This run uses the ASAP7 PDK with modified .lib files. The gates' delay, capacitance and power values were changed, so the results differ from those of the original ASAP7. The other PDK files (.lef, .gds, wire RC) are unchanged.

`src/rtl/operand_port_pkg.sv`:
```
// Shared types and widths for the operand/result transfer port.
package operand_port_pkg;

  localparam int ADDR_W = 9;
  localparam int OPND_W = 8;
  localparam int RES_W  = 16;

  typedef logic [1:0] ch_t;
  localparam ch_t CH_A = 2'd0;
  localparam ch_t CH_B = 2'd1;
  localparam ch_t CH_C = 2'd2;

  typedef enum logic [2:0] {
    IDLE,
    RD_ISSUE,
    RD_WAIT,
    RD_CAPT,
    WR,
    DONE
  } state_e;

endpackage

```
`src/rtl/operand_port_if.sv`:
```
// Controller/memory-facing signal bundle of the operand port.
interface operand_port_if;
  import operand_port_pkg::*;

  logic              en_a;
  logic              en_b;
  logic              en_c;
  logic [ADDR_W-1:0] endereco;
  logic [RES_W-1:0]  result_in;
  logic [ADDR_W-1:0] rom_addr;
  logic [OPND_W-1:0] rom_data;
  logic              ram_we;
  logic [ADDR_W-1:0] ram_addr;
  logic [RES_W-1:0]  ram_wdata;
  logic [OPND_W-1:0] a_out;
  logic [OPND_W-1:0] b_out;
  logic              fim_a;
  logic              fim_b;
  logic              fim_c;
  logic [7:0]        n_results;

  modport slave (
    input  en_a, en_b, en_c, endereco, result_in, rom_data,
    output rom_addr, ram_we, ram_addr, ram_wdata, a_out, b_out,
           fim_a, fim_b, fim_c, n_results
  );

  modport master (
    output en_a, en_b, en_c, endereco, result_in, rom_data,
    input  rom_addr, ram_we, ram_addr, ram_wdata, a_out, b_out,
           fim_a, fim_b, fim_c, n_results
  );

endinterface

```
`src/rtl/hs_arm.sv`:
```
// Per-channel arm flag: a channel is served once per enable assertion and
// re-arms whenever its enable is seen low.
module hs_arm (
  input  logic clk,
  input  logic rst_n,
  input  logic en,
  input  logic clr,
  output logic armed,
  output logic req
);

  logic armed_d, armed_q;

  // NOTE: every combinational output gets a default first so no latch is inferred.
  always_comb begin
    armed_d = armed_q;
    if (!en)      armed_d = 1'b1;  // a low enable wins over a same-cycle done
    else if (clr) armed_d = 1'b0;
  end

  // NOTE: sequential state uses non-blocking assignments only.
  always_ff @(posedge clk or negedge rst_n) begin
    if (!rst_n) armed_q <= 1'b1;
    else        armed_q <= armed_d;
  end

  assign armed = armed_q;
  assign req   = en & armed_q;

endmodule

```
`src/rtl/operand_port.sv`:
```
// Responder for the controller's enable/done handshake: reads operands A/B
// from the synchronous ROM and writes result C to the RAM, one done pulse each.
module operand_port
  import operand_port_pkg::*;
#(
  parameter int ROM_LAT = 1
) (
  input logic           clk,
  input logic           rst_n,
  operand_port_if.slave bus
);

  localparam logic [1:0] WAIT_INIT = (ROM_LAT > 1) ? 2'(ROM_LAT - 2) : 2'd0;

  state_e            state_d, state_q;
  ch_t               ch_d, ch_q;
  logic [ADDR_W-1:0] addr_d, addr_q;
  logic [RES_W-1:0]  res_d, res_q;
  logic [1:0]        wait_d, wait_q;

  logic [ADDR_W-1:0] rom_addr_d, rom_addr_q;
  logic              ram_we_d, ram_we_q;
  logic [ADDR_W-1:0] ram_addr_d, ram_addr_q;
  logic [RES_W-1:0]  ram_wdata_d, ram_wdata_q;
  logic              cap_d, cap_q;
  logic [OPND_W-1:0] a_d, a_q, b_d, b_q;
  logic              fim_a_d, fim_a_q, fim_b_d, fim_b_q, fim_c_d, fim_c_q;
  logic [7:0]        n_d, n_q;

  logic req_a, req_b, req_c;
  logic armed_a, armed_b, armed_c;
  logic done_a, done_b, done_c;

  assign done_a = (state_q == DONE) && (ch_q == CH_A);
  assign done_b = (state_q == DONE) && (ch_q == CH_B);
  assign done_c = (state_q == DONE) && (ch_q == CH_C);

  hs_arm u_arm_a (.clk, .rst_n, .en(bus.en_a), .clr(done_a & armed_a), .armed(armed_a), .req(req_a));
  hs_arm u_arm_b (.clk, .rst_n, .en(bus.en_b), .clr(done_b & armed_b), .armed(armed_b), .req(req_b));
  hs_arm u_arm_c (.clk, .rst_n, .en(bus.en_c), .clr(done_c & armed_c), .armed(armed_c), .req(req_c));

  always_comb begin
    state_d = state_q;
    ch_d    = ch_q;
    addr_d  = addr_q;
    res_d   = res_q;
    wait_d  = wait_q;
    unique case (state_q)
      IDLE: begin
        if (req_a) begin
          ch_d    = CH_A;
          addr_d  = bus.endereco;
          state_d = RD_ISSUE;
        end else if (req_b) begin
          ch_d    = CH_B;
          addr_d  = bus.endereco;
          state_d = RD_ISSUE;
        end else if (req_c) begin
          ch_d    = CH_C;
          addr_d  = bus.endereco;
          res_d   = bus.result_in;
          state_d = WR;
        end
      end
      RD_ISSUE: begin
        if (ROM_LAT > 1) begin
          wait_d  = WAIT_INIT;
          state_d = RD_WAIT;
        end else begin
          state_d = RD_CAPT;
        end
      end
      RD_WAIT: begin
        if (wait_q == 2'd0) state_d = RD_CAPT;
        else                wait_d  = wait_q - 2'd1;
      end
      RD_CAPT: state_d = DONE;
      WR:      state_d = DONE;
      DONE:    state_d = IDLE;
      default: state_d = IDLE;
    endcase
  end

  // Outputs are registered one stage behind the state that produces them, so
  // the capture lands on the edge after RD_CAPT, once ROM data is settled.
  always_comb begin
    rom_addr_d  = (state_q == RD_ISSUE) ? addr_q : rom_addr_q;
    ram_we_d    = (state_q == WR);
    ram_addr_d  = (state_q == WR) ? addr_q : ram_addr_q;
    ram_wdata_d = (state_q == WR) ? res_q  : ram_wdata_q;
    cap_d       = (state_q == RD_CAPT);
    a_d         = (cap_q && ch_q == CH_A) ? bus.rom_data : a_q;
    b_d         = (cap_q && ch_q == CH_B) ? bus.rom_data : b_q;
    fim_a_d     = done_a;
    fim_b_d     = done_b;
    fim_c_d     = done_c;
    n_d         = done_c ? n_q + 8'd1 : n_q;
  end

  // NOTE: these are plain registers, not memories, so all of them take the async reset.
  always_ff @(posedge clk or negedge rst_n) begin
    if (!rst_n) begin
      state_q     <= IDLE;
      ch_q        <= CH_A;
      addr_q      <= '0;
      res_q       <= '0;
      wait_q      <= '0;
      rom_addr_q  <= '0;
      ram_we_q    <= 1'b0;
      ram_addr_q  <= '0;
      ram_wdata_q <= '0;
      cap_q       <= 1'b0;
      a_q         <= '0;
      b_q         <= '0;
      fim_a_q     <= 1'b0;
      fim_b_q     <= 1'b0;
      fim_c_q     <= 1'b0;
      n_q         <= '0;
    end else begin
      state_q     <= state_d;
      ch_q        <= ch_d;
      addr_q      <= addr_d;
      res_q       <= res_d;
      wait_q      <= wait_d;
      rom_addr_q  <= rom_addr_d;
      ram_we_q    <= ram_we_d;
      ram_addr_q  <= ram_addr_d;
      ram_wdata_q <= ram_wdata_d;
      cap_q       <= cap_d;
      a_q         <= a_d;
      b_q         <= b_d;
      fim_a_q     <= fim_a_d;
      fim_b_q     <= fim_b_d;
      fim_c_q     <= fim_c_d;
      n_q         <= n_d;
    end
  end

  assign bus.rom_addr  = rom_addr_q;
  assign bus.ram_we    = ram_we_q;
  assign bus.ram_addr  = ram_addr_q;
  assign bus.ram_wdata = ram_wdata_q;
  assign bus.a_out     = a_q;
  assign bus.b_out     = b_q;
  assign bus.fim_a     = fim_a_q;
  assign bus.fim_b     = fim_b_q;
  assign bus.fim_c     = fim_c_q;
  assign bus.n_results = n_q;

endmodule

```
`src/flat_wrapper.sv`:
```
// flat-port wrapper written by rule: the top's interface ports become plain ports
module operand_port_flat import operand_port_pkg::*;
#(
  parameter int ROM_LAT = 1
)
  (clk, rst_n, bus_en_a, bus_en_b, bus_en_c, bus_endereco, bus_result_in, bus_rom_data, bus_rom_addr, bus_ram_we, bus_ram_addr, bus_ram_wdata, bus_a_out, bus_b_out, bus_fim_a, bus_fim_b, bus_fim_c, bus_n_results);
  operand_port_if bus_i ();
  input logic clk;
  input logic rst_n;
  input wire logic [$bits(bus_i.en_a)-1:0] bus_en_a;
  input wire logic [$bits(bus_i.en_b)-1:0] bus_en_b;
  input wire logic [$bits(bus_i.en_c)-1:0] bus_en_c;
  input wire logic [$bits(bus_i.endereco)-1:0] bus_endereco;
  input wire logic [$bits(bus_i.result_in)-1:0] bus_result_in;
  input wire logic [$bits(bus_i.rom_data)-1:0] bus_rom_data;
  output wire logic [$bits(bus_i.rom_addr)-1:0] bus_rom_addr;
  output wire logic [$bits(bus_i.ram_we)-1:0] bus_ram_we;
  output wire logic [$bits(bus_i.ram_addr)-1:0] bus_ram_addr;
  output wire logic [$bits(bus_i.ram_wdata)-1:0] bus_ram_wdata;
  output wire logic [$bits(bus_i.a_out)-1:0] bus_a_out;
  output wire logic [$bits(bus_i.b_out)-1:0] bus_b_out;
  output wire logic [$bits(bus_i.fim_a)-1:0] bus_fim_a;
  output wire logic [$bits(bus_i.fim_b)-1:0] bus_fim_b;
  output wire logic [$bits(bus_i.fim_c)-1:0] bus_fim_c;
  output wire logic [$bits(bus_i.n_results)-1:0] bus_n_results;
  assign bus_i.en_a = bus_en_a;
  assign bus_i.en_b = bus_en_b;
  assign bus_i.en_c = bus_en_c;
  assign bus_i.endereco = bus_endereco;
  assign bus_i.result_in = bus_result_in;
  assign bus_i.rom_data = bus_rom_data;
  assign bus_rom_addr = bus_i.rom_addr;
  assign bus_ram_we = bus_i.ram_we;
  assign bus_ram_addr = bus_i.ram_addr;
  assign bus_ram_wdata = bus_i.ram_wdata;
  assign bus_a_out = bus_i.a_out;
  assign bus_b_out = bus_i.b_out;
  assign bus_fim_a = bus_i.fim_a;
  assign bus_fim_b = bus_i.fim_b;
  assign bus_fim_c = bus_i.fim_c;
  assign bus_n_results = bus_i.n_results;
  operand_port #(.ROM_LAT(ROM_LAT)) u_core (.clk(clk), .rst_n(rst_n), .bus(bus_i));
endmodule
```
`config.mk`:
```
export PLATFORM = asap7
export DESIGN_NAME = operand_port_flat
export DESIGN_NICKNAME = d
export VERILOG_FILES = /design/src/rtl/operand_port_pkg.sv /design/src/rtl/operand_port_if.sv /design/src/rtl/hs_arm.sv /design/src/rtl/operand_port.sv /design/src/flat_wrapper.sv
export SDC_FILE = /design/constraint.sdc
export NUM_CORES = 1
export LEC_CHECK = 0
export BUFFER_PORTS_ARGS = -buffer_cell BUFx4_ASAP7_75t_R
export CORE_ASPECT_RATIO = 0.75
export CORE_MARGIN = 1.5
export CORE_UTILIZATION = 53
export CORNER = TC
export CTS_BUF_LIST = BUFx16f_ASAP7_75t_R
export DETAILED_ROUTE_END_ITERATION = 16
export GPL_TIMING_DRIVEN = 0
export PLACE_DENSITY = 0.75
export SYNTH_ARGS = -nofsm -noshare
export SYNTH_HDL_FRONTEND = slang
export SYNTH_SLANG_ARGS = --single-unit
export TC_NLDM_LIB_FILES = /design/modified/asap7sc7p5t_AO_RVT_TT_nldm_211120.lib /design/modified/asap7sc7p5t_INVBUF_RVT_TT_nldm_220122.lib /design/modified/asap7sc7p5t_OA_RVT_TT_nldm_211120.lib /design/modified/asap7sc7p5t_SIMPLE_RVT_TT_nldm_211120.lib /design/modified/asap7sc7p5t_SEQ_RVT_TT_nldm_220123.lib
export TNS_END_PERCENT = 5
```
`constraint.sdc`:
```
# times in ps, capacitances in fF
create_clock -name clk -period 580 [get_ports clk]
set_clock_uncertainty 10 [all_clocks]
set_input_delay 29 -clock clk [delete_from_list [all_inputs] [get_ports clk]]
set_output_delay 29 -clock clk [all_outputs]
set_load 3 [all_outputs]
```
`asap7_excerpts/config.mk`:
```
# Some lines of asap7/config.mk
# The design's config.mk overrides what is set with ?=.
export DONT_USE_CELLS          = *x1p*_ASAP7* *xp*_ASAP7*
export DONT_USE_CELLS          += SDF* ICG*
export IO_PLACER_H             ?= M4
export IO_PLACER_V             ?= M5
export PLACE_DENSITY ?= 0.60
export MIN_ROUTING_LAYER       ?= M2
export MIN_CLK_ROUTING_LAYER   ?= M4
export MAX_ROUTING_LAYER       ?= M7
```
`asap7_excerpts/tech.lef`:
```
# Some lines of asap7/lef/asap7_tech_1x_201209.lef
LAYER M2
  TYPE ROUTING ;
  DIRECTION HORIZONTAL ;
  WIDTH 0.018 ;
  PITCH 0.045 0.036 ;
END M2
LAYER M3
  TYPE ROUTING ;
  DIRECTION VERTICAL ;
  PITCH 0.036 ;
  WIDTH 0.018 ;
END M3
LAYER M4
  TYPE ROUTING ;
  DIRECTION HORIZONTAL ;
  PITCH 0.048 ;
  WIDTH 0.024 ;
END M4
LAYER M5
  TYPE ROUTING ;
  DIRECTION VERTICAL ;
  PITCH 0.048 ;
  WIDTH 0.024 ;
END M5
LAYER M6
  TYPE ROUTING ;
  DIRECTION HORIZONTAL ;
  PITCH 0.064 ;
  WIDTH 0.032 ;
END M6
LAYER M7
  TYPE ROUTING ;
  DIRECTION VERTICAL ;
  PITCH 0.064 ;
  WIDTH 0.032 ;
  TYPE ROUTING ;
  DIRECTION VERTICAL ;
END M7
# Some lines of asap7/lef/asap7sc7p5t_28_R_1x_220121a.lef
SITE asap7sc7p5t
  CLASS CORE ;
  SIZE 0.054 BY 0.270 ;
END asap7sc7p5t
```
`asap7_excerpts/setRC.tcl`:
```
# Some lines of asap7/setRC.tcl
# Resistance in kohm and capacitance in fF, per um of wire. Final timing uses extracted values instead.
set_layer_rc -layer M2 -resistance 4.62311E-02 -capacitance 1.84542E-01
set_layer_rc -layer M3 -resistance 3.63251E-02 -capacitance 1.53955E-01
set_layer_rc -layer M4 -resistance 2.03083E-02 -capacitance 1.89434E-01
set_layer_rc -layer M5 -resistance 1.93005E-02 -capacitance 1.71593E-01
set_layer_rc -layer M6 -resistance 1.18619E-02 -capacitance 1.76146E-01
set_layer_rc -layer M7 -resistance 1.25311E-02 -capacitance 1.47030E-01
set_wire_rc -signal -resistance 3.23151E-02 -capacitance 1.73323E-01
set_wire_rc -clock -resistance 5.13971E-02 -capacitance 1.44549E-01
```
`asap7_excerpts/modified/cells.lib`:
```
/* Modified .lib (not the original ASAP7 values) */
/* Excerpt of the modified library that the flow read. Cells: for some kinds of gate, the type with
   the most instances after synthesis (run 1). It also covers part of the worst setup path after
   synthesis (run 1). Some of that path's arcs have their delay table, with only the index points
   near the path's slews and loads. Of an arc's conditions, only those that set its delay on the
   path are kept. The other tables are samples, cut to their first index points. Units and nominal
   conditions, the same in each file, are given once. Other cells, attributes and tables are
   omitted. */
/* /design/modified/asap7sc7p5t_AO_RVT_TT_nldm_211120.lib (modified) */
library (asap7sc7p5t_AO_RVT_TT_nldm_211120) {
  delay_model : table_lookup;
  capacitive_load_unit (1,ff);
  leakage_power_unit : "1pW";
  time_unit : "1ps";
  voltage_unit : "1V";
  nom_voltage : 0.7;
  lu_table_template (delay_template_7x7_x1) {
    variable_1 : input_net_transition;
    variable_2 : total_output_net_capacitance;
  }
  cell (AO21x1_ASAP7_75t_R) {
    area : 0.08748;
    leakage_power () {
      value : 97.0664;
    }
    pin (Y) {
      direction : output;
      function : "(A1 * A2) + (B)";
      timing () {
        related_pin : "A1";
        timing_sense : positive_unate;
        timing_type : combinational;
        cell_rise (delay_template_7x7_x1) {
          index_1 ("5, 10");
          index_2 ("0.72, 1.44");
          values ( \
            "28.945, 34.6262", \
            "30.8683, 36.5467" \
          );
        }
      }
    }
    pin (A1) {
      direction : input;
      capacitance : 0.43926;
    }
    pin (A2) {
      direction : input;
      capacitance : 0.450316;
    }
    pin (B) {
      direction : input;
      capacitance : 0.450882;
    }
  }
}
/* /design/modified/asap7sc7p5t_INVBUF_RVT_TT_nldm_220122.lib (modified) */
library (asap7sc7p5t_INVBUF_RVT_TT_nldm_211120) {
  lu_table_template (delay_template_7x7_x1) {
    variable_1 : input_net_transition;
    variable_2 : total_output_net_capacitance;
  }
  power_lut_template (power_template_7x7_x1) {
    variable_1 : input_transition_time;
    variable_2 : total_output_net_capacitance;
  }
  cell (BUFx2_ASAP7_75t_R) {
    area : 0.0729;
    leakage_power () {
      value : 128.24;
    }
    pin (Y) {
      direction : output;
      function : "A";
      internal_power () {
        related_pin : "A";
        rise_power (power_template_7x7_x1) {
          index_1 ("5, 10");
          index_2 ("1.44, 2.88");
          values ( \
            "0.319779, 0.335071", \
            "0.313072, 0.327095" \
          );
        }
      }
    }
    pin (A) {
      direction : input;
      capacitance : 0.491537;
    }
  }
  cell (BUFx3_ASAP7_75t_R) {
    area : 0.08748;
    pin (Y) {
      direction : output;
      function : "A";
      timing () {
        related_pin : "A";
        timing_sense : positive_unate;
        timing_type : combinational;
        cell_fall (delay_template_7x7_x1) {
          index_1 ("10, 20, 40");
          index_2 ("2.88, 5.76");
          values ( \
            "25.9137, 30.6477", \
            "30.5379, 35.2457", \
            "38.5026, 43.3666" \
          );
        }
      }
    }
    pin (A) {
      direction : input;
      capacitance : 0.579223;
    }
  }
  cell (INVx1_ASAP7_75t_R) {
    area : 0.04374;
    leakage_power () {
      value : 51.6704;
    }
    pin (Y) {
      direction : output;
      function : "!A";
      timing () {
        related_pin : "A";
        timing_sense : negative_unate;
        timing_type : combinational;
        cell_rise (delay_template_7x7_x1) {
          index_1 ("5, 10");
          index_2 ("0.72, 1.44");
          values ( \
            "10.4298, 14.8603", \
            "13.136, 17.54" \
          );
        }
      }
    }
    pin (A) {
      direction : input;
      capacitance : 0.570334;
    }
  }
}
/* /design/modified/asap7sc7p5t_OA_RVT_TT_nldm_211120.lib (modified) */
library (asap7sc7p5t_OA_RVT_TT_nldm_211120) {
  lu_table_template (delay_template_7x7_x1) {
    variable_1 : input_net_transition;
    variable_2 : total_output_net_capacitance;
  }
  power_lut_template (power_template_7x7_x1) {
    variable_1 : input_transition_time;
    variable_2 : total_output_net_capacitance;
  }
  cell (OA21x2_ASAP7_75t_R) {
    area : 0.10206;
    leakage_power () {
      value : 101.359;
    }
    pin (Y) {
      direction : output;
      function : "(A1 * B) + (A2 * B)";
      timing () {
        related_pin : "A1";
        timing_sense : positive_unate;
        timing_type : combinational;
        cell_rise (delay_template_7x7_x1) {
          index_1 ("5, 10");
          index_2 ("1.44, 2.88, 5.76");
          values ( \
            "31.342, 36.8219, 46.3332", \
            "33.6019, 39.0781, 48.5776" \
          );
        }
      }
      internal_power () {
        related_pin : "B";
        when : "(!A1 * A2)";
        rise_power (power_template_7x7_x1) {
          index_1 ("5, 10, 20");
          index_2 ("1.44, 2.88");
          values ( \
            "0.278044, 0.29148", \
            "0.272116, 0.285148", \
            "0.265418, 0.27145" \
          );
        }
      }
    }
    pin (A1) {
      direction : input;
      capacitance : 0.42156;
    }
    pin (A2) {
      direction : input;
      capacitance : 0.444517;
    }
    pin (B) {
      direction : input;
      capacitance : 0.435217;
    }
  }
}
/* /design/modified/asap7sc7p5t_SIMPLE_RVT_TT_nldm_211120.lib (modified) */
library (asap7sc7p5t_SIMPLE_RVT_TT_nldm_211120) {
  lu_table_template (delay_template_7x7_x1) {
    variable_1 : input_net_transition;
    variable_2 : total_output_net_capacitance;
  }
  cell (AND3x1_ASAP7_75t_R) {
    area : 0.08748;
    leakage_power () {
      value : 58.4408;
    }
    pin (Y) {
      direction : output;
      function : "(A * B * C)";
      timing () {
        related_pin : "A";
        timing_sense : positive_unate;
        timing_type : combinational;
        cell_rise (delay_template_7x7_x1) {
          index_1 ("5, 10, 20");
          index_2 ("0.72, 1.44");
          values ( \
            "34.169, 40.0695", \
            "36.1904, 42.1648", \
            "40.6616, 46.4641" \
          );
        }
      }
    }
    pin (A) {
      direction : input;
      capacitance : 0.495394;
    }
    pin (B) {
      direction : input;
      capacitance : 0.464533;
    }
    pin (C) {
      direction : input;
      capacitance : 0.463924;
    }
  }
  cell (NAND2x1_ASAP7_75t_R) {
    area : 0.08748;
    leakage_power () {
      value : 75.7255;
    }
    pin (Y) {
      direction : output;
      function : "(!A) + (!B)";
      timing () {
        related_pin : "A";
        timing_sense : negative_unate;
        timing_type : combinational;
        cell_rise (delay_template_7x7_x1) {
          index_1 ("5, 10, 20");
          index_2 ("0.72, 1.44");
          values ( \
            "16.4996, 21.2127", \
            "19.2271, 24.0949", \
            "25.0436, 29.8197" \
          );
        }
      }
    }
    pin (A) {
      direction : input;
      capacitance : 0.841656;
    }
    pin (B) {
      direction : input;
      capacitance : 0.841781;
    }
  }
  cell (NOR2x1_ASAP7_75t_R) {
    area : 0.08748;
    leakage_power () {
      value : 92.731;
    }
    pin (Y) {
      direction : output;
      function : "(!A * !B)";
      timing () {
        related_pin : "A";
        timing_sense : negative_unate;
        timing_type : combinational;
        cell_rise (delay_template_7x7_x1) {
          index_1 ("5, 10");
          index_2 ("0.72, 1.44, 2.88");
          values ( \
            "11.5852, 15.0874, 21.9867", \
            "13.4621, 16.9919, 23.9271" \
          );
        }
      }
    }
    pin (A) {
      direction : input;
      capacitance : 0.871183;
    }
    pin (B) {
      direction : input;
      capacitance : 0.884947;
    }
  }
  cell (OR2x2_ASAP7_75t_R) {
    area : 0.08748;
    pin (Y) {
      direction : output;
      function : "(A) + (B)";
      timing () {
        related_pin : "B";
        timing_sense : positive_unate;
        timing_type : combinational;
        cell_fall (delay_template_7x7_x1) {
          index_1 ("80, 160, 320");
          index_2 ("1.44, 2.88, 5.76");
          values ( \
            "83.7265, 91.0249, 102.902", \
            "106.738, 114.646, 127.083", \
            "136.761, 145.69, 159.441" \
          );
        }
      }
    }
    pin (A) {
      direction : input;
      capacitance : 0.450978;
    }
    pin (B) {
      direction : input;
      capacitance : 0.46348;
    }
  }
  cell (OR3x1_ASAP7_75t_R) {
    area : 0.08748;
    leakage_power () {
      value : 68.1627;
    }
    pin (Y) {
      direction : output;
      function : "(A) + (B) + (C)";
    }
    pin (A) {
      direction : input;
      capacitance : 0.526443;
    }
    pin (B) {
      direction : input;
      capacitance : 0.492225;
    }
    pin (C) {
      direction : input;
      capacitance : 0.49248;
    }
  }
  cell (TIEHIx1_ASAP7_75t_R) {
    area : 0.04374;
    leakage_power () {
      value : 0.569941;
    }
    pin (H) {
      direction : output;
      function : "1";
    }
  }
  cell (XNOR2x1_ASAP7_75t_R) {
    area : 0.17496;
    pin (Y) {
      direction : output;
      function : "(A * B) + (!A * !B)";
      timing () {
        related_pin : "B";
        timing_sense : negative_unate;
        timing_type : combinational;
        when : "!A";
        cell_rise (delay_template_7x7_x1) {
          index_1 ("40, 80");
          index_2 ("0.72, 1.44, 2.88");
          values ( \
            "18.4229, 22.3207, 29.219", \
            "23.7786, 28.6602, 37.1914" \
          );
        }
      }
    }
    pin (A) {
      direction : input;
      capacitance : 1.30682;
    }
    pin (B) {
      direction : input;
      capacitance : 1.30406;
    }
  }
  cell (XNOR2x2_ASAP7_75t_R) {
    area : 0.16038;
    leakage_power () {
      value : 172.672;
    }
    pin (Y) {
      direction : output;
      function : "(A * B) + (!A * !B)";
    }
    pin (A) {
      direction : input;
      capacitance : 0.836483;
    }
    pin (B) {
      direction : input;
      capacitance : 0.808699;
    }
  }
}
/* /design/modified/asap7sc7p5t_SEQ_RVT_TT_nldm_220123.lib (modified) */
library (asap7sc7p5t_SEQ_RVT_TT_nldm_220123) {
  lu_table_template (delay_template_7x7) {
    variable_1 : input_net_transition;
    variable_2 : total_output_net_capacitance;
  }
  power_lut_template (passive_power_template_7x1) {
    variable_1 : input_transition_time;
  }
  cell (DFFASRHQNx1_ASAP7_75t_R) {
    area : 0.37908;
    leakage_power () {
      value : 210.645;
    }
    pin (QN) {
      direction : output;
      function : "IQN";
      timing () {
        related_pin : "CLK";
        timing_sense : non_unate;
        timing_type : rising_edge;
        cell_fall (delay_template_7x7) {
          index_1 ("5, 10, 20");
          index_2 ("1.44, 2.88, 5.76");
          values ( \
            "115.685, 133.76, 160.484", \
            "119.117, 137.201, 163.925", \
            "125.802, 143.889, 170.618" \
          );
        }
      }
    }
    pin (CLK) {
      direction : input;
      capacitance : 0.351803;
      internal_power () {
        when : "(!D * !RESETN * !SETN * !QN)";
        rise_power (passive_power_template_7x1) {
          index_1 ("5, 10, 20");
          values ( \
            "0.328427, 0.324853, 0.31885" \
          );
        }
      }
    }
    pin (D) {
      direction : input;
      capacitance : 0.426876;
    }
    pin (RESETN) {
      direction : input;
      capacitance : 0.56224;
    }
    pin (SETN) {
      direction : input;
      capacitance : 0.820382;
    }
    ff (IQN,IQNN) {
      clear : "!SETN";
      clocked_on : "CLK";
      next_state : "!D";
      preset : "!RESETN";
    }
  }
}
```
(results with the modified .lib)
After elaboration in Yosys (flattened, before gate mapping)
Cells that the tools add are included.
{"block": "classes", "multipliers": 0, "n_addsub": 2, "reduce_logical": 14, "n_eq_ne": 12, "mux": 17, "n_div": 0, "bitwise": 9, "n_shift": 0, "magnitude_cmp": 0}
{"op": "9-bit two-way mux", "n": 3}
{"op": "3-bit two-way mux", "n": 4}
{"op": "3-bit case mux with 4 select lines", "n": 1}
{"op": "8-bit by 1-bit adder with 8-bit output (second input constant)", "n": 1}
{"op": "2-bit by 1-bit != test with 1-bit output (second input constant)", "n": 4}
{"op": "1-bit bitwise AND", "n": 6}
{"op": "3-bit by 2-bit equality test with 1-bit output (second input constant)", "n": 2}
{"op": "3-bit equality test (second input constant)", "n": 2}
{"op": "1-bit two-way mux", "n": 6}
{"op": "2-bit two-way mux", "n": 3}
{"op": "2-bit AND reduction", "n": 3}
{"op": "1-bit logical AND", "n": 5}
{"op": "2-bit logical NOT", "n": 2}
{"op": "4-bit by 1-bit != test with 1-bit output (second input constant)", "n": 1}
{"op": "4-bit AND reduction", "n": 1}
{"op": "3-bit by 1-bit equality test with 1-bit output (second input constant)", "n": 1}
{"op": "3-bit logical NOT", "n": 1}
{"op": "1-bit inverter", "n": 3}
{"op": "3-bit nonzero test", "n": 1}
{"op": "2-bit by 1-bit equality test with 1-bit output (second input constant)", "n": 1}
{"op": "2-bit equality test (second input constant)", "n": 1}
{"op": "2-bit OR reduction", "n": 1}
{"op": "2-bit by 1-bit subtractor with 2-bit output (second input constant)", "n": 1}
{"block": "word_totals", "out_inout_bits": 62, "wordCells": 73, "regBits": 98, "memories": 0, "latch_bits": 0, "input_bits": 38, "romBits": 0, "ramBits": 0}

Longest topological paths before layout
Gate-level depths: netlist (run 1).
{"block": "logic_depth", "depth_word": 5, "ltp_mapped": 8, "ltp_nobuf": 4}

Modules after synthesis
From an unflattened synthesis (run 1), not the netlist that was laid out.
{"block": "hier_totals", "cells_unflattened": 438, "hier_area_um2": 64.385}
{"module": "operand_port", "instances": 1, "seq_area_each_um2": 36.013, "cells_per_inst": 423, "area_per_inst_um2": 62.023}
{"module": "hs_arm", "instances": 3, "seq_area_each_um2": 0.379, "cells_per_inst": 5, "area_per_inst_um2": 0.787}

Least setup slack after synthesis (run 1)
Ideal clock, no wire load.
{"block": "synth_path", "kind": "flip-flop to flip-flop", "startpoint": "register u_core.state_q[0]", "endpoint": "register u_core.n_q[5] (netlist: u_core.bus.n_results[5])", "setup_slack_ps": 36.6, "required_ps": 515.4, "path_buffers": 1, "setup_time_ps": 54.6, "t_arrival_ps": 478.9, "path_stages_with_launch": 6, "synth_period_minus_slack_ps": 543.4, "cell_sequence": "DFFASRHQNx1 -> OR2x2 -> OR5x1 -> BUFx3 -> OR5x1 -> XNOR2x1"}
{"block": "synth_via", "elab_chain_cells": 2}
{"element": "from (decl)", "line": "operand_port.sv:15", "rtl": "state_e state_d, state_q;"}
{"element": "from (signal assigned)", "line": "operand_port.sv:120", "rtl": "state_q <= state_d;"}
{"element": "3-bit equality test", "line": "operand_port.sv:36", "rtl": "assign done_c = (state_q == DONE) && (ch_q == CH_C);"}
{"element": "1-bit logical AND", "line": "operand_port.sv:36"}
{"element": "to (signal assigned)", "line": "operand_port.sv:135", "rtl": "n_q <= n_d;"}
{"element": "to (decl)", "line": "operand_port.sv:28", "rtl": "logic [7:0] n_d, n_q;"}
No other way between the ends.
A chain may end at the register's enable or synchronous reset.

Worst setup path after layout (run 1)
Same ends and word-level chain as after synthesis.

Use of the excerpt's cells after synthesis (run 1)
{"cell_type": "DFFASRHQNx1", "n": 98, "total_area_um2": 37.150}
{"cell_type": "INVx1", "n": 98, "total_area_um2": 4.287}
{"cell_type": "BUFx2", "n": 76, "total_area_um2": 5.540}
{"cell_type": "OA21x2", "n": 50, "total_area_um2": 5.103}
{"cell_type": "OR3x1", "n": 43, "total_area_um2": 3.762}
{"cell_type": "AO21x1", "n": 28, "total_area_um2": 2.449}
{"cell_type": "AND3x1", "n": 19, "total_area_um2": 1.662}
{"cell_type": "NOR2x1", "n": 17, "total_area_um2": 1.487}
{"cell_type": "NAND2x1", "n": 13, "total_area_um2": 1.137}
{"cell_type": "XNOR2x2", "n": 6, "total_area_um2": 0.962}
{"cell_type": "OR2x2", "n": 2, "total_area_um2": 0.175}
{"cell_type": "XNOR2x1", "n": 1, "total_area_um2": 0.175}
{"cell_type": "BUFx3", "n": 1, "total_area_um2": 0.087}
{"cell_type": "TIEHIx1", "n": 1, "total_area_um2": 0.044}
{"cell_type": "types not in the excerpt (12)", "n": 24, "total_area_um2": 2.829}
{"cell_type": "all cells", "n": 477, "total_area_um2": 66.849}

Worst setup path after synthesis (run 1), arc by arc
Ideal clock, no wire load.
{"block": "synth_launch", "kind": "flip-flop to flip-flop", "launch_clk_at_ps": 0.0}
{"cell_type": "DFFASRHQNx1", "pins": "CLK -> QN", "edge_in_out": "rise -> fall", "input_slew_ps": 0.0, "load_cap_fF": 4.17, "cell_delay_ps": 142.3, "t_out_ps": 142.3}
{"cell_type": "OR2x2", "pins": "B -> Y", "edge_in_out": "fall -> fall", "input_slew_ps": 92.3, "load_cap_fF": 0.45, "cell_delay_ps": 82.2, "t_out_ps": 224.5}
{"cell_type": "OR5x1", "pins": "E -> Y", "edge_in_out": "fall -> fall", "input_slew_ps": 22.1, "load_cap_fF": 0.58, "cell_delay_ps": 96.2, "t_out_ps": 320.7}
{"cell_type": "BUFx3", "pins": "A -> Y", "edge_in_out": "fall -> fall", "input_slew_ps": 32.1, "load_cap_fF": 3.87, "cell_delay_ps": 37.0, "t_out_ps": 357.7}
{"cell_type": "OR5x1", "pins": "E -> Y", "edge_in_out": "fall -> fall", "input_slew_ps": 17.7, "load_cap_fF": 1.30, "cell_delay_ps": 103.8, "t_out_ps": 461.5}
{"cell_type": "XNOR2x1", "pins": "B -> Y", "edge_in_out": "fall -> rise", "input_slew_ps": 44.0, "load_cap_fF": 0.43, "cell_delay_ps": 17.3, "t_out_ps": 478.9}
{"block": "synth_capture", "t_arrival_ps": 478.9, "required_ps": 515.4, "setup_slack_ps": 36.6}

(results with the modified .lib)
==> summary.txt, run 1 <==
Clock tree
  • CTS Hold Bufs: 19
  • Clock Tree Root: BUFx16f
  • TritonCTS clock tree: built
  • Num CTS Buffers: 9
  • H-tree depth: 3
  • Clk pin slew, worst setup/hold paths: 13 ps
  • CTS Buffer Depth: 2
  • Worst-skew pair later-pin latency: 59 ps
  • Clock sink count: 98
  • Setup Buffers After CTS: 0

Route
  • Detailed Route Iter0 Violations: between 100 and 150
  • WL/cell: 1.68 µm
  • DR WL M4: 126 µm
  • Total Routed Length: between 1000 and 1500 µm
  • ANT nets after route: 0
  • DRT Pass-1 Iters: 3
  • M3 Routed Length: just over 600 µm
  • Via count: 4,581
  • Detail-routed via count per cell: 5.89
  • Wire length on M2: 511 µm
  • Drt drc: 0

Pwr
  • Switching pwr: 320 µW
  • Peak VDD IR: 0.00439 V
  • Cell internal pwr: 1.05 mW
  • Combinational power share: 0.494
  • P_leak: 52.3 nW
  • Sequential share of power: 0.314
  • PD cells: 15,600 nW/µm²
  • PnR Total Power: 1.37 mW
  • Clock Power Share: 0.192
  • Switching Share: 0.233

Global route
  • Largest net degree at the start of global routing: 96
  • Total grt overflow: 0
  • First-pass GRT wire length: about 2200 µm
  • Tot GR Track Use: 0.0794
  • Vias in the first global route: 4,408

Floorplanning
  • Die outline width: 16.0 µm
  • Initial core utilization: 0.548
  • I/O pin count: 100
  • Row count: 35
  • Die area: slightly above 200 µm²
  • Chip height: 12.7 µm
  • Core box area: roughly 120 µm²

STA
  • Final setup fails: 0
  • Max-slew violations: 0
  • Slew @ Worst Pin: 209 ps
  • F_max: roughly 1800 MHz
  • Final Critical Period: approximately 560 ps
  • Final period util: 0.965
  • Worst slew margin: 0.346
  • Setup TNS: 0 ps
  • Hold Violations, Final: 0
  • Setup ws final: 20.1 ps
  • Setup repair after global routing missed its margin: false

Logic synthesis
  • Seq cells post-synth: 98
  • Total of warnings raised by yosys: 1
  • Mapped Area: 66.8 µm²
  • XOR/XNOR Fraction of Synth Area: 0.0170
  • Area share of and/or/nand/nor cells after synthesis: 0.141
  • Fraction of the mapped netlist area in adder cells: 0
  • Cells after Synth: 477
  • Synth unique cells: 26
  • Predominant post-synthesis flop cell: DFFASRHQNx1
  • FFs w/ async S/R, synth: 1.00
  • Area leader, netlist: DFFASRHQNx1
  • Post-synthesis compound-gate area fraction: 0.135
  • Synth area leaders: DFFASRHQNx1 (56%), BUFx2 (8.3%), OA21x2 (7.6%), INVx1 (6.4%), OR3x1 (5.6%)
  • Share of the yosys chip area belonging to registers: 0.556
  • Avg Synthesized Cell Area: 0.140 µm²
  • Share of the synthesized area in the top cell type: 0.556
  • Largest family of logic cells by synthesized area: buffers and inverters

Critical path
  • Crit-path max FO: 7
  • R2r setup slk: 20 ps
  • Worst setup EP type: flip-flop
  • Worst EP required: approximately 590 ps
  • Crit path launch type: flip-flop
  • Critical Path AT: approximately 570 ps
  • Critical path class: flip-flop to flip-flop

Final layout
  • Post-route cell area: 88.0 µm²
  • Net count, final: 741
  • Share of cells above drive strength 1: 0.386
  • Diode count: 0
  • Area growth from synthesis to layout: 31.7%
  • Fillers: 668

Placement
  • Buffers on Ports: 99
  • Post-DP Area: about 83 µm²
  • Worst slack, placed: about 10 ps
  • GPL Wtd Cong: 0.557
  • Hpwl dp: just under 1000 µm

Min path
  • Hold Crit Class: input pin to flip-flop

Run status
  • Outcome: completed

Run
  • Max_cap viols: 0
worst max-delay path, stage by stage, from the launching register on:
cell and delay (ps):
DFFASRHQNx1 157, OR2x2 87, OR5x1 100, BUFx3 41, OR5x1 107, XNOR2x1 18
synth_stat cells, drive strengths merged, types with 2 or more instances:
master and count:
AND2 3, AND3 19, AO21 28, BUF 78
DFFASRHQN 98, INV 98, NAND2 13, NOR2 17
OA21 50, OAI21 7, OR2 2, OR3 43
OR4 3, OR5 3, XNOR2 7
routing by layer:
metal  GRT usage  up-vias  share of wire
M1             -     1787              -
M2         0.183     2470           0.39
M3         0.154      255           0.47
M4        0.0333       69          0.097
M5        0.0198        0          0.037
M6             0        0              0
M7             0        -              0
power by group through the flow:
stage	Clock [mW]	Combinational, mW	Sequential, mW
2_1_floorplan	0	0.471	0.431
3_3_place_gp	0	0.672	0.435
3_5_place_dp	0	0.677	0.437
4_1_cts	0.265	0.683	0.432
5_1_grt	0.272	0.705	0.437
6_report	0.263	0.679	0.432
flip-flops by register name (all words and copies together) (netlist names), 8 cells and up:
signal and count:
u_core.bus.ram_addr 9, u_core.bus.b_out 8, u_core.res_q 16, u_core.addr_q 9, u_core.bus.a_out 8, u_core.bus.rom_addr 9, u_core.bus.n_results 8, u_core.bus.ram_wdata 16
cells in the final DEF (no fill, tap or decap), types with 2 or more instances in the layout:
cell type    instances
AND2x2               3
AO21x1              28
BUFx2               94
OR3x1               43
INVx2                3
NOR2x1              17
DFFASRHQNx1         98
BUFx16f              9
INVx3                2
AND3x1              19
OR2x2                2
OR4x1                3
OA21x2              50
TIEHIx1             98
INVx1              100
BUFx4               99
XNOR2x2              6
OAI21x1              7
NAND2x1             13
OR5x1                3
worst paths after layout:
| path | start | to | cells past startpoint |
|---|---|---|---|
| min | bus_en_c | u_core.u_arm_c.armed$_DFFE_PN1P_ | 4 |
| max reg2reg | u_core.state_q[0]$_DFFE_PN0P_ | u_core.bus.n_results[5]$_DFFE_PN0P_ | 5 |
| min in group asynchronous | rst_n | u_core.bus.rom_addr[7]$_DFFE_PN0P_ | 5 |
| max | u_core.state_q[0]$_DFFE_PN0P_ | u_core.bus.n_results[5]$_DFFE_PN0P_ | 5 |
| min reg2reg | u_core.u_arm_a.armed$_DFFE_PN1P_ | u_core.u_arm_a.armed$_DFFE_PN1P_ | 1 |
| max in group asynchronous | rst_n | u_core.bus.ram_wdata[14]$_DFFE_PN0P_ | 5 |
logic make-up (layout without fill, tap and decap cells):
kind of cell,after synthesis,after routing
buffers and inverters,176,310
AND/OR/NAND/NOR,105,105
flip-flops,98,98
AO/OA/AOI/OAI,90,90
XOR/XNOR,7,7
other,1,98
area by class of cell:
| type | count | area [µm²] | area share |
|---|---|---|---|
| Clock inverter | 7 | 0.408 | 0.00464 |
| Sequential cell | 98 | 37.1 | 0.422 |
| Multi-Input combinational cell | 202 | 19.6 | 0.223 |
| Timing Repair Buffer | 118 | 11.6 | 0.132 |
| Inverter | 98 | 4.29 | 0.0487 |
| Tie cell | 98 | 4.29 | 0.0487 |
| Clock buffer | 9 | 2.89 | 0.0328 |
| Buffer | 78 | 5.77 | 0.0656 |
| Tap cell | 70 | 2.04 | 0.0232 |
through the flow:
| step | cells | hold slack [ps] | util |
|---|---|---|---|
| finish | 778 | 14.4 | 0.722 |
| global route | 778 | 13.7 | 0.722 |
| CTS | 778 | 12.5 | 0.722 |
| detailed placement | 743 | 39.2 | 0.682 |
| global placement | 743 | 37.8 | 0.682 |
| floorplan | 574 | -34.1 | - |
(Power assumes the default switching activity.)
==> run 2, diff against run 1 <==
Settings changed: HOLD_SLACK_MARGIN from default to 8.0, PLACE_DENSITY 0.75 to default, PLACE_DENSITY_LB_ADDON from default to 0.15.
(results with the modified .lib)
==> summary.txt, run 2 (same netlist as run 1, synthesis figures left out) <==
Run status
  • Outcome: completed (unchanged)

STA
  • Hold Violations, Final: 0 (unchanged)
  • F_max: 1800 MHz (was 1790 MHz)
  • Final Critical Period: 555 ps (was 560 ps)
  • Slew @ Worst Pin: 158 ps (was 209 ps)
  • Setup repair after global routing missed its margin: false (unchanged)
  • Final period util: 0.957 (was 0.965)
  • Worst slew margin: 0.507 (was 0.346)
  • Hold Slack: 14.6 ps (was 14.4 ps)
  • Setup TNS: 0 ps (unchanged)
  • Max-slew violations: 0 (unchanged)
  • Final setup fails: 0 (unchanged)

Floorplanning
  • Die outline width: 16.0 µm (unchanged)
  • Initial core utilization: 0.548 (unchanged)
  • Chip height: 12.7 µm (unchanged)
  • Die area: 203 µm² (unchanged)
  • I/O pin count: 100 (unchanged)
  • Core box area: 122 µm² (unchanged)
  • Row count: 35 (unchanged)

Final layout
  • Non-filler instance count after layout: 778 (unchanged)
  • Area growth from synthesis to layout: 31.7% (about the same)
  • Share of cells above drive strength 1: 0.386 (unchanged)
  • Commonest non-fill, non-tap cell in the layout: INVx1 (unchanged)
  • Diode count: 0 (unchanged)
  • Fillers: 651 (was 668)
  • Post-route cell area: 88.0 µm² (about the same)
  • Most frequent cells in the layout: INVx1 (100), BUFx4 (99), DFFASRHQNx1 (98), TIEHIx1 (98), BUFx2 (94) (unchanged)
  • Net count, final: 741 (unchanged)

Clock tree
  • H-tree depth: 3 (unchanged)
  • Clock sink count: 98 (unchanged)
  • TritonCTS clock tree: built (unchanged)
  • Clk pin slew, worst setup/hold paths: 14 ps (was 13 ps)
  • Num CTS Buffers: 9 (unchanged)
  • Clock Tree Root: BUFx16f (unchanged)
  • Worst-skew pair later-pin latency: 59 ps (about the same)
  • CTS Buffer Depth: 2 (unchanged)
  • CTS Hold Bufs: 19 (unchanged)
  • Setup Buffers After CTS: 0 (unchanged)

Pwr
  • PD cells: 15,600 nW/µm² (about the same)
  • Peak VDD IR: 0.00450 V (was 0.00439 V)
  • P_leak: 52.3 nW (about the same)
  • PnR Total Power: 1.38 mW (was 1.37 mW)

Critical path
  • Reg2Reg Capture Point: u_core.bus.n_results[5]$_DFFE_PN0P_ (unchanged)
  • Crit-path max FO: 7 (unchanged)
  • Max stage delay on crit path: 158 ps (was 157 ps)
  • Cell mode on critical path: OR5x1 (unchanged)
  • Worst EP required: 594 ps (was 590 ps)
  • R2r setup slk: 25 ps (was 20 ps)
  • Slowest CP cell: DFFASRHQNx1 (unchanged)
  • Worst r2r path cells: 5 (unchanged)
  • Worst setup EP type: flip-flop (unchanged)
  • Worst path cell trace: OR2x2, OR5x1, BUFx3, OR5x1, XNOR2x1 (unchanged)
  • Critical Path AT: 569 ps (was 570 ps)
  • Crit path launch type: flip-flop (unchanged)
  • Critical path class: flip-flop to flip-flop (unchanged)
  • Worst R2R Start: u_core.state_q[0]$_DFFE_PN0P_ (unchanged)

Route
  • M3 Routed Length: 609 µm (was 619 µm)
  • Detailed Route Iter0 Violations: 79 (was 113)
  • Via count: 4,612 (was 4,581)
  • Drt drc: 0 (unchanged)
  • ANT nets after route: 0 (unchanged)
  • DRT Pass-1 Iters: 4 (was 3)
  • Total Routed Length: 1320 µm (was 1310 µm)
  • Wire length on M2: 516 µm (was 511 µm)
  • WL/cell: 1.70 µm (was 1.68 µm)
  • Top Metal Used: M5 (unchanged)
  • Detail-routed via count per cell: 5.93 (was 5.89)
  • DR WL M4: 152 µm (was 126 µm)

Global route
  • Total grt overflow: 0 (unchanged)
  • Vias in the first global route: 4,351 (was 4,408)
  • Largest net degree at the start of global routing: 96 (unchanged)
  • First-pass GRT wire length: 2170 µm (was 2150 µm)
  • Tot GR Track Use: 0.0810 (was 0.0794)

Min path
  • Hold Crit Class: input pin to flip-flop (unchanged)
  • Worst Hold Path EP: u_core.u_arm_c.armed$_DFFE_PN1P_ (unchanged)
  • WHS Path Cells: 4 (unchanged)
  • HP Start: bus_en_c (unchanged)

Placement
  • Post-DP Area: 83.2 µm² (unchanged)
  • GPL Wtd Cong: 0.576 (was 0.557)
  • Hpwl dp: 963 µm (was 973 µm)
  • Buffers on Ports: 99 (unchanged)
  • Placed Cells: 743 (unchanged)

Run
  • Max_cap viols: 0 (unchanged)
==> run 2: cell count changes in the layout (fill, tap and decap cells not counted) <==
cell	change
INVx3	+1
INVx2	-1
==> run 2: cell type report <==
cell class                      instances  area [µm²]  area share
Tap cell                               70        2.04      0.0232
Tie cell                               98        4.29      0.0487
Clock inverter                          7       0.423     0.00480
Sequential cell                        98        37.1       0.422
Buffer                                 78        5.77      0.0656
Inverter                               98        4.29      0.0487
Timing Repair Buffer                  118        11.6       0.132
Multi-Input combinational cell        202        19.6       0.223
Clock buffer                            9        2.89      0.0328
==> run 2: worst max path at each step <==
| stage | from | endpoint | slack (ps) | cells after the start |
|---|---|---|---|---|
| 2_1_floorplan | u_core.state_q[0]$_DFFE_PN0P_ | u_core.bus.n_results[5]$_DFFE_PN0P_ | 37 | 5 |
| 3_3_place_gp | u_core.state_q[0]$_DFFE_PN0P_ | u_core.bus.n_results[5]$_DFFE_PN0P_ | 14 | 5 |
| 3_5_place_dp | u_core.state_q[0]$_DFFE_PN0P_ | u_core.bus.n_results[5]$_DFFE_PN0P_ | 13 | 5 |
| 4_1_cts | u_core.state_q[0]$_DFFE_PN0P_ | u_core.bus.n_results[5]$_DFFE_PN0P_ | 24 | 5 |
| 5_1_grt | u_core.state_q[0]$_DFFE_PN0P_ | u_core.bus.n_results[5]$_DFFE_PN0P_ | 13 | 5 |
| 6_report | u_core.state_q[0]$_DFFE_PN0P_ | u_core.bus.n_results[5]$_DFFE_PN0P_ | 25 | 5 |
==> run 2: where the power goes <==
group          switching [mW]  internal [mW]
logic                   0.217          0.463
clock network          0.0650          0.199
registers              0.0382          0.393
total                   0.321           1.05
==> run 2: per-layer routing <==
metal | vias up | global-route usage
M7 | - | 0
M6 | 0 | 0
M5 | 0 | 0.0208
M4 | 58 | 0.0335
M3 | 271 | 0.153
M2 | 2497 | 0.191
M1 | 1786 | -
==> run 2: critical path, delay by kind of cell (launching register included) <==
family,cells,cell delay (ps)
simple gates,3,293
xor+xnor,1,18
flops,1,158
buf+inv,1,40
==> run 2: per-stage QoR <==
stage                     utilization  setup WS [ps]
after global routing            0.722           12.9
after floorplan                     -           36.6
after global placement          0.682           13.8
final                           0.722           24.9
after detailed placement        0.682           13.3
after CTS                       0.722           23.7
